==> src/rtl/uxa_ram_arbiter.sv <==
// uxa_ram_arbiter: lets the MGIA video fetcher (read-only) and the CPU (read/write)
// share one 16-bit Wishbone-style RAM slave port.
//
// Video has fixed priority. A starvation counter forces a CPU win after the CPU has
// lost STARVE contended arbitrations. Ownership lasts for the whole bus cycle (CYC),
// and every change of owner goes through one idle cycle. A per-transfer watchdog
// turns a slave that never acknowledges into a one-cycle ERR pulse.
//
// Ports:
//   CLK_I, RST_I          clock, asynchronous active-low reset
//   V_*                   video master (address, cycle, strobe in; data, ack, err out)
//   C_*                   CPU master (address, data, write enable, byte selects,
//                         cycle, strobe in; data, ack, err out)
//   M_*                   RAM slave port
//   GNT_O                 registered grant: 00 idle, 01 video, 10 CPU
module uxa_ram_arbiter #(
    parameter int unsigned AW      = 13,
    parameter int unsigned TIMEOUT = 255,
    parameter int unsigned STARVE  = 64
) (
    input  logic          CLK_I,
    input  logic          RST_I,
    input  logic [AW:1]   V_ADR_I,
    input  logic          V_CYC_I,
    input  logic          V_STB_I,
    output logic [15:0]   V_DAT_O,
    output logic          V_ACK_O,
    output logic          V_ERR_O,
    input  logic [AW:1]   C_ADR_I,
    input  logic [15:0]   C_DAT_I,
    output logic [15:0]   C_DAT_O,
    input  logic          C_WE_I,
    input  logic [1:0]    C_SEL_I,
    input  logic          C_CYC_I,
    input  logic          C_STB_I,
    output logic          C_ACK_O,
    output logic          C_ERR_O,
    output logic [AW:1]   M_ADR_O,
    output logic [15:0]   M_DAT_O,
    input  logic [15:0]   M_DAT_I,
    output logic          M_WE_O,
    output logic [1:0]    M_SEL_O,
    output logic          M_CYC_O,
    output logic          M_STB_O,
    input  logic          M_ACK_I,
    output logic [1:0]    GNT_O
);

    // State encoding doubles as the grant code driven on GNT_O.
    typedef enum logic [1:0] {
        StIdle = 2'b00,
        StVid  = 2'b01,
        StCpu  = 2'b10
    } state_e;

    localparam logic [7:0]  StarveLim = 8'(STARVE);
    localparam logic [15:0] WdLast    = 16'(TIMEOUT - 1);

    state_e      state_q, state_d;
    logic [7:0]  starve_q, starve_d;
    logic [15:0] wdog_q, wdog_d;

    logic gnt_vid, gnt_cpu, cpu_force, wd_hit;

    assign gnt_vid   = (state_q == StVid);
    assign gnt_cpu   = (state_q == StCpu);
    assign cpu_force = C_CYC_I && (starve_q >= StarveLim);

    // Arbitration and starvation bookkeeping.
    always_comb begin
        state_d  = state_q;
        starve_d = starve_q;
        unique case (state_q)
            StIdle: begin
                if (cpu_force) begin
                    state_d  = StCpu;
                    starve_d = 8'd0;
                end else if (V_CYC_I) begin
                    state_d = StVid;
                    // Only a contended video win counts against the CPU.
                    if (C_CYC_I && starve_q != 8'hff) begin
                        starve_d = starve_q + 8'd1;
                    end
                end else if (C_CYC_I) begin
                    state_d  = StCpu;
                    starve_d = 8'd0;
                end
            end
            StVid: begin
                if (!V_CYC_I) state_d = StIdle;
            end
            StCpu: begin
                if (!C_CYC_I) state_d = StIdle;
            end
            default: state_d = StIdle;
        endcase
    end

    // RAM port steering from the registered grant.
    always_comb begin
        M_ADR_O = '0;
        M_DAT_O = 16'h0000;
        M_WE_O  = 1'b0;
        M_SEL_O = 2'b00;
        M_CYC_O = 1'b0;
        M_STB_O = 1'b0;
        if (gnt_vid) begin
            M_ADR_O = V_ADR_I;
            M_SEL_O = 2'b11;
            M_CYC_O = 1'b1;
            M_STB_O = V_STB_I;
        end else if (gnt_cpu) begin
            M_ADR_O = C_ADR_I;
            M_DAT_O = C_DAT_I;
            M_WE_O  = C_WE_I;
            M_SEL_O = C_SEL_I;
            M_CYC_O = C_CYC_I;
            M_STB_O = C_STB_I;
        end
    end

    // Terminal count is decoded combinationally so an ACK in the same cycle can veto ERR.
    assign wd_hit = M_CYC_O && M_STB_O && !M_ACK_I && (wdog_q == WdLast);

    always_comb begin
        wdog_d = 16'd0;
        if (state_q != StIdle && state_d == state_q && M_STB_O && !M_ACK_I && !wd_hit) begin
            wdog_d = wdog_q + 16'd1;
        end
    end

    assign V_ACK_O = M_ACK_I & gnt_vid & V_STB_I;
    assign C_ACK_O = M_ACK_I & gnt_cpu & C_STB_I;
    assign V_ERR_O = wd_hit & gnt_vid;
    assign C_ERR_O = wd_hit & gnt_cpu;
    assign V_DAT_O = M_DAT_I;
    assign C_DAT_O = M_DAT_I;
    assign GNT_O   = state_q;

    always_ff @(posedge CLK_I or negedge RST_I) begin
        if (!RST_I) begin
            state_q  <= StIdle;
            starve_q <= 8'd0;
            wdog_q   <= 16'd0;
        end else begin
            state_q  <= state_d;
            starve_q <= starve_d;
            wdog_q   <= wdog_d;
        end
    end

endmodule

==> config.mk <==
export PLATFORM = ihp-sg13g2
export DESIGN_NAME = uxa_ram_arbiter
export DESIGN_NICKNAME = d
export VERILOG_FILES = /design/src/rtl/uxa_ram_arbiter.sv
export SDC_FILE = /design/constraint.sdc
export NUM_CORES = 1
export LEC_CHECK = 0
export BUFFER_PORTS_ARGS = -buffer_cell sg13g2_buf_2
export CELL_PAD_IN_SITES_DETAIL_PLACEMENT = 1
export CELL_PAD_IN_SITES_GLOBAL_PLACEMENT = 1
export CORE_ASPECT_RATIO = 0.8
export CORE_MARGIN = 20
export CORE_UTILIZATION = 34
export DETAILED_ROUTE_END_ITERATION = 6
export PLACE_DENSITY_LB_ADDON = 0.05
export SYNTH_ARGS = -nofsm -noshare
export SYNTH_HDL_FRONTEND = slang
export SYNTH_SLANG_ARGS = --single-unit
==> constraint.sdc <==
create_clock -name CLK_I -period 3.6 [get_ports CLK_I]
set_input_delay 0.72 -clock CLK_I [delete_from_list [all_inputs] [get_ports CLK_I]]
set_output_delay 0.72 -clock CLK_I [all_outputs]
set_load 0.05 [all_outputs]
==> results.py, run 1 <==
metrics = {
    "outcome": {
        "outcome": "finished, final reports clean",
    },
    "die": {
        "core_um2": 9180,
        "ios": 140,
        "initial_core_util": 0.363,
        "dieWidth_um": 151,
        "fp-row-count": 22,
        "tapCellCount": 0,
        "die_height_um": 129,
        "die_area_um2": 19400,
    },
    "sta": {
        "finalCritPeriodShare": 0.596,
        "maxSlewViolCount": 0,
        "rsz0062_at_grt": "false",
        "fin_crit_ns": 2.14,
        "timing.slew.headroom": 0.836,
        "hold_violations": 0,
        "setup-violations-final": 0,
        "finalSetupTns_ns": 0,
        "worst_pin_slew_ns": 0.410,
        "fmax_mhz": 466,
        "fin_hold_ws_ns": 0.293,
        "skew_ns": 0.00486,
        "fanout_violations": 0,
        "setup_slack_ns": 1.46,
    },
    "job": {
        "cap_violations": 0,
    },
    "place": {
        "globalplace.congestion": 0.468,
        "pre_cts_ws_ns": 1.44,
        "dp.cells": 293,
        "io_buffers": 91,
        "hpwlAfterDp_mm": 6.96,
    },
    "grt": {
        "grt_usage": 0.0562,
        "grt_pass1_vias": 1857,
        "overflow": 0,
        "antenna_found_initial": 0,
        "grt_max_degree": 9,
        "grt_pass1_wl_mm": 12.2,
    },
    "routing": {
        "wl_per_cell_um": 27.6,
        "drc_errors": 0,
        "drt-vias-per-instance": 5.76,
        "vias": 1728,
        "wirelength_mm": 8.29,
        "firstDrtPassIters": 3,
        "drt_iter0_markers": 38,
        "ant_nets": 0,
    },
    "setup_path": {
        "max_stage_delay_ns": 0.19,
        "crit_path_cell_trace": "buf_2, a21o_2, and4_1, and4_1, buf_2",
        "crit_family": "simple AND/OR/NAND/NOR gates",
        "crit_required_ns": 2.88,
        "start_kind": "input pin",
        "cp_max_fo": 4,
        "critPathKind": "in2out",
        "reg2reg_slack_ns": 1.93,
        "critPathBufInv": 2,
        "worst_setup_path_end_kind": "output pin",
        "cp.arrival_ns": 1.42,
        "cp_slowest_cell": "and4_1",
    },
    "cts": {
        "ctsHtreeMaxLevel": 2,
        "cts_buffers": 5,
        "clk_path_buf_depth": 2,
        "cts-resized-gates": 0,
        "cts_hold_buf": 0,
        "clkLatencyLatePin_ns": 0.20,
        "clk_pin_slew_ns": 0.05,
        "root_buffer": "buf_4",
        "cts.sinks": 26,
        "cts_setup_buffers": 0,
        "cts_tree": "done",
    },
    "synth": {
        "ys_ff_latch": 26,
        "synth_ff_type": "dfrbpq_1",
        "ys_warn_count": 1,
        "synth-simple-area-share": 0.283,
        "synth_area_um2": 3330,
        "synth_cell_types": 30,
        "synth_fp_nets": 298,
        "synth-xor-area-share": 0.0653,
        "synth_comb_area_leader": "simple AND/OR/NAND/NOR gates",
        "synth_mux_area_frac": 0,
        "seq_area_frac_synth": 0.382,
        "avgSynthCellArea_um2": 14.5,
        "synth_compound_area_frac": 0.104,
        "synth_cells": 230,
    },
    "power": {
        "power_per_cell_area_nw_per_um2": 169,
        "p_leak_nw": 314,
        "irDropWorstVdd_uv": 1060,
    },
    "final_layout": {
        "area_delta_synth_final_pct": 18.0,
        "drive_above_1_share": 0.367,
        "finalNetCount": 368,
        "fin_cells": 300,
        "n_antenna_cell": 0,
    },
    "worst_hold_path": {
        "hp-class": "reg2reg",
    },
}
==> worst reg2reg max path: cells and delay by family, from the launching register on <==
kind / cells / stage delay, ns
buffers and inverters: 3 / 0.60
AND/OR/NAND/NOR: 3 / 0.52
flip-flops: 1 / 0.28
AO/OA/AOI/OAI: 1 / 0.13
==> worst paths after layout <==
kind	to	depth (start not counted)	start
worst min register to register	starve_q[7]	2	starve_q[7]
max in group asynchronous	wdog_q[7]	2	RST_I
worst max register to register	wdog_q[3]	7	GNT_O[1]
worst min-delay path	starve_q[7]	2	starve_q[7]
min in group asynchronous	wdog_q[9]	1	RST_I
worst max-delay path	C_ERR_O	5	C_CYC_I
==> layer usage <==
metal,part of all wire,global-route usage,wire [um],vias to the layer above
Metal5,0,0,0,-
Metal4,0.0094,0.00243,78,0
Metal3,0.57,0.106,4690,28
Metal2,0.42,0.118,3520,787
Metal1,-,-,-,913
==> placed cells by master, fill, tap and decap left out, drive strengths merged <==
cell type  instances
nor2b              3
a22oi             17
and4               5
a21o               7
nor3              21
nor2               5
xnor2             10
xor2               5
or3                1
buf              113
nand2             10
and3               2
dfrbpq            26
o21ai              7
nor4              10
a21oi              1
nand4              7
or2                1
nand2b             1
and2              18
nand3              6
inv               24
==> cells in the mapped netlist, types with 6 or more instances <==
cell type / instances / area (um2)
a21o_1: 6 / 76.2
a22oi_1: 17 / 184
and2_1: 18 / 163
buf_1: 37 / 269
dfrbpq_1: 26 / 1270
inv_1: 22 / 120
nand2_1: 10 / 72.6
nand3_1: 6 / 54.4
nand4_1: 7 / 76.2
nor3_1: 11 / 99.8
nor3_2: 10 / 163
nor4_1: 10 / 109
o21ai_1: 7 / 63.5
xnor2_1: 10 / 145
==> kinds of logic (layout without fill, tap and decap cells) <==
kind of cell | Yosys count | count (layout)
buffers and inverters | 67 | 137
flip-flops | 26 | 26
XOR/XNOR | 15 | 15
AO/OA/AOI/OAI | 32 | 32
AND/OR/NAND/NOR | 90 | 90
==> final cells by class <==
type	count	area (um2)
fillers	683	5250
multi-input cells	137	1510
flip-flops and latches	26	1270
repair buffers	108	949
inverters	22	120
clock buffers	5	72.6
clock inverters	2	10.9
==> where the power goes <==
group | internal (mW) | switching (mW)
clock network | 0.0531 | 0.0638
logic | 0.0457 | 0.0850
registers | 0.406 | 0.00930
==> sequential cells by signal (all words and copies together) (netlist names) <==
| name | cells |
|---|---|
| starve_q | 8 |
| GNT_O | 2 |
| wdog_q | 16 |
==> stage by stage <==
stage	util	cell area (um2)	power [mW]
after floorplan	-	3330	0.538
after global placement	0.419	3850	0.552
after detailed placement	0.419	3850	0.552
after CTS	0.428	3930	0.669
after global routing	0.428	3930	0.687
final	0.428	3930	0.663
(Power assumes the default switching activity.)
==> inputs of run 2 (changes only) <==
--- a/config.mk
+++ b/config.mk
@@ -5,12 +5,13 @@
 export SDC_FILE = /design/constraint.sdc
 export NUM_CORES = 1
 export LEC_CHECK = 0
+export ABC_AREA = 1
 export BUFFER_PORTS_ARGS = -buffer_cell sg13g2_buf_2
 export CELL_PAD_IN_SITES_DETAIL_PLACEMENT = 1
 export CELL_PAD_IN_SITES_GLOBAL_PLACEMENT = 1
 export CORE_ASPECT_RATIO = 0.8
 export CORE_MARGIN = 20
-export CORE_UTILIZATION = 34
+export CORE_UTILIZATION = 29
 export DETAILED_ROUTE_END_ITERATION = 6
 export PLACE_DENSITY_LB_ADDON = 0.05
 export SYNTH_ARGS = -nofsm -noshare
==> constraint.sdc (replaced) <==
create_clock -name CLK_I -period 2.1 [get_ports CLK_I]
set_input_delay 0.42 -clock CLK_I [delete_from_list [all_inputs] [get_ports CLK_I]]
set_output_delay 0.42 -clock CLK_I [all_outputs]
set_load 0.05 [all_outputs]
==> run 2 against run 1 <==
First-iteration DRC count grew 58%; cell area is 3.8% lower; utilization is 4.9 points lower; via count is 4.2% lower; clock power increased by 71%; sequential power rose by 76%; non-clock buffer count shrank 5; register-to-register slack worse by 1.4 ns; sequential cell count unchanged; synthesized cell count rose by 8.3%; global-route usage fell by 0.30 points; critical endpoint is now V_ERR_O; largest cell class unchanged.
==> results.py, run 2 <==
metrics = {
    "synth": {
        "ys_warn_count": 1,
        "yosys.area.top_type": "dfrbpq_1",
        "synth_cell_types": 24,
        "ys_ff_latch": 26,
        "netlist_top_cells_count": "40 x inv_1, 36 x buf_1, 30 x nand2_1",
        "seq_area_frac_synth": 0.414,
        "synth_ff_type": "dfrbpq_1",
        "yosysTopAreaCellShare": 0.414,
        "avgSynthCellArea_um2": 12.3,
        "synth.most_common_cell": "inv_1",
        "yosys-top-cells-area": "dfrbpq_1 41%, buf_1 8.5%, inv_1 7.1%",
        "synth_fp_nets": 317,
        "synth_area_um2": 3070,
        "synth_cells": 249,
    },
    "grt": {
        "antenna_found_initial": 0,
        "grt_pass1_wl_mm": 12.0,
        "overflow": 0,
        "grt_usage": 0.0532,
        "grt_max_degree": 9,
        "grt_pass1_vias": 1767,
    },
    "setup_path": {
        "cp_max_fo": 8,
        "crit_start": "GNT_O[0]",
        "worst_setup_path_end_kind": "output pin",
        "cp.arrival_ns": 1.40,
        "start_kind": "flip-flop",
        "critPathKind": "reg2out",
        "r2r-start": "GNT_O[0]",
        "crit_required_ns": 1.68,
    },
    "sta": {
        "finalSetupTns_ns": 0,
        "maxSlewViolCount": 0,
        "timing.slew.headroom": 0.914,
        "fin_hold_ws_ns": 0.286,
        "setup-violations-final": 0,
        "hold_violations": 0,
        "fin_crit_ns": 1.82,
        "setup_slack_ns": 0.285,
        "fmax_mhz": 551,
        "fanout_violations": 0,
        "rsz0062_at_grt": "false",
        "skew_ns": 0.00263,
        "finalCritPeriodShare": 0.864,
        "worst_pin_slew_ns": 0.216,
    },
    "routing": {
        "ant_nets": 0,
        "firstDrtPassIters": 4,
        "vias": 1655,
        "drt-vias-per-instance": 5.14,
        "wirelength_mm": 8.04,
        "drc_errors": 0,
        "drt_iter0_markers": 60,
        "wl_per_cell_um": 25.0,
    },
    "final_layout": {
        "drive_above_1_share": 0.339,
        "final_util": 0.379,
        "seq_area_um2": 1270,
        "final_cell_mix": "91 x buf_2, 42 x inv_1, 30 x nand2_1",
        "fin_cells": 322,
        "largest_reg_flops": 16,
        "area_delta_synth_final_pct": 23.1,
        "n_antenna_cell": 0,
        "fillCellCount": 763,
        "finalNetCount": 390,
        "multi_input_area_um2": 1290,
        "fin_area_um2": 3780,
        "final_common_cell": "buf_2",
        "regMostFlops": "wdog_q",
    },
    "cts": {
        "ctsHtreeMaxLevel": 2,
        "cts_hold_buf": 0,
        "cts_tree": "done",
        "cts.sinks": 26,
        "clk_path_buf_depth": 2,
        "cts_setup_buffers": 0,
        "clkLatencyLatePin_ns": 0.20,
        "cts-resized-gates": 0,
        "root_buffer": "buf_4",
        "cts_buffers": 5,
        "clk_pin_slew_ns": 0.05,
    },
    "die": {
        "die_height_um": 132,
        "fp-row-count": 23,
        "dieWidth_um": 155,
        "ios": 140,
        "initial_core_util": 0.308,
        "die_area_um2": 20500,
        "core_um2": 9970,
        "tapCellCount": 0,
    },
    "place": {
        "pre_cts_ws_ns": 0.447,
        "hpwlAfterDp_mm": 6.95,
        "place_area_um2": 3700,
        "io_buffers": 91,
        "globalplace.congestion": 0.529,
        "dp.cells": 315,
    },
    "job": {
        "cap_violations": 0,
    },
    "power": {
        "power_frac_clock": 0.164,
        "power_per_cell_area_nw_per_um2": 322,
        "internal-power_uw": 905,
        "p_sw_frac": 0.257,
        "finalPower_mw": 1.22,
        "p_switching_uw": 313,
        "p_leak_nw": 374,
        "irDropWorstVdd_uv": 7260,
        "p_comb_frac": 0.236,
        "power_frac_seq": 0.600,
    },
    "worst_hold_path": {
        "hp-class": "reg2reg",
        "hp-start": "starve_q[7]",
    },
    "outcome": {
        "outcome": "finished, final reports clean",
    },
}
==> run 2: final timing paths <==
path                       slack (ns)  cells past startpoint     endpoint
max                              0.28                      9      V_ERR_O
min                              0.29                      2  starve_q[7]
max reg2reg                      0.53                     12   wdog_q[10]
min reg2reg                      0.29                      2  starve_q[7]
max in group asynchronous        1.35                      2  starve_q[7]
min in group asynchronous        0.47                      1   wdog_q[13]
==> run 2: kinds of logic (layout without fill, tap and decap cells) <==
kind of cell	after synthesis	count (layout)	share of synthesized area
buffers and inverters	78	151	0.166
xor gates and xnor gates	1	1	0.00472
DFF	26	26	0.414
AOI/OAI and AO/OA	32	32	0.0968
and+or+nand+nor	112	112	0.318
==> run 2: power groups by stage <==
stage	sequential, mW	clock, mW	combinational (mW)
global placement	0.740	0	0.290
global route	0.733	0.231	0.311
detailed placement	0.741	0	0.291
finish	0.731	0.200	0.288
floorplan	0.744	0	0.241
CTS	0.731	0.212	0.291
==> run 2: layout make-up <==
| class | count | area share |
|---|---|---|
| multi-input combinational | 145 | 0.341 |
| sequential | 26 | 0.337 |
| clock buffer | 5 | 0.0192 |
| clock inverter | 2 | 0.00288 |
| timing repair buffer | 103 | 0.241 |
| inverter | 41 | 0.0594 |
==> run 2: metal layers <==
metal | wire (um) | vias up | track usage
Metal5 | 0 | - | 0
Metal4 | 47 | 0 | 0.000898
Metal3 | 2890 | 13 | 0.0724
Metal2 | 5100 | 734 | 0.149
Metal1 | - | 908 | -
==> run 2: worst max-delay path, stage by stage (launching register included) <==
cell	delay (ns)
dfrbpq_1	0.21
inv_1	0.07
nand2_2	0.13
inv_1	0.10
nand2_1	0.10
nand2_1	0.06
nand3_1	0.11
nor4_2	0.15
and2_1	0.12
buf_2	0.15
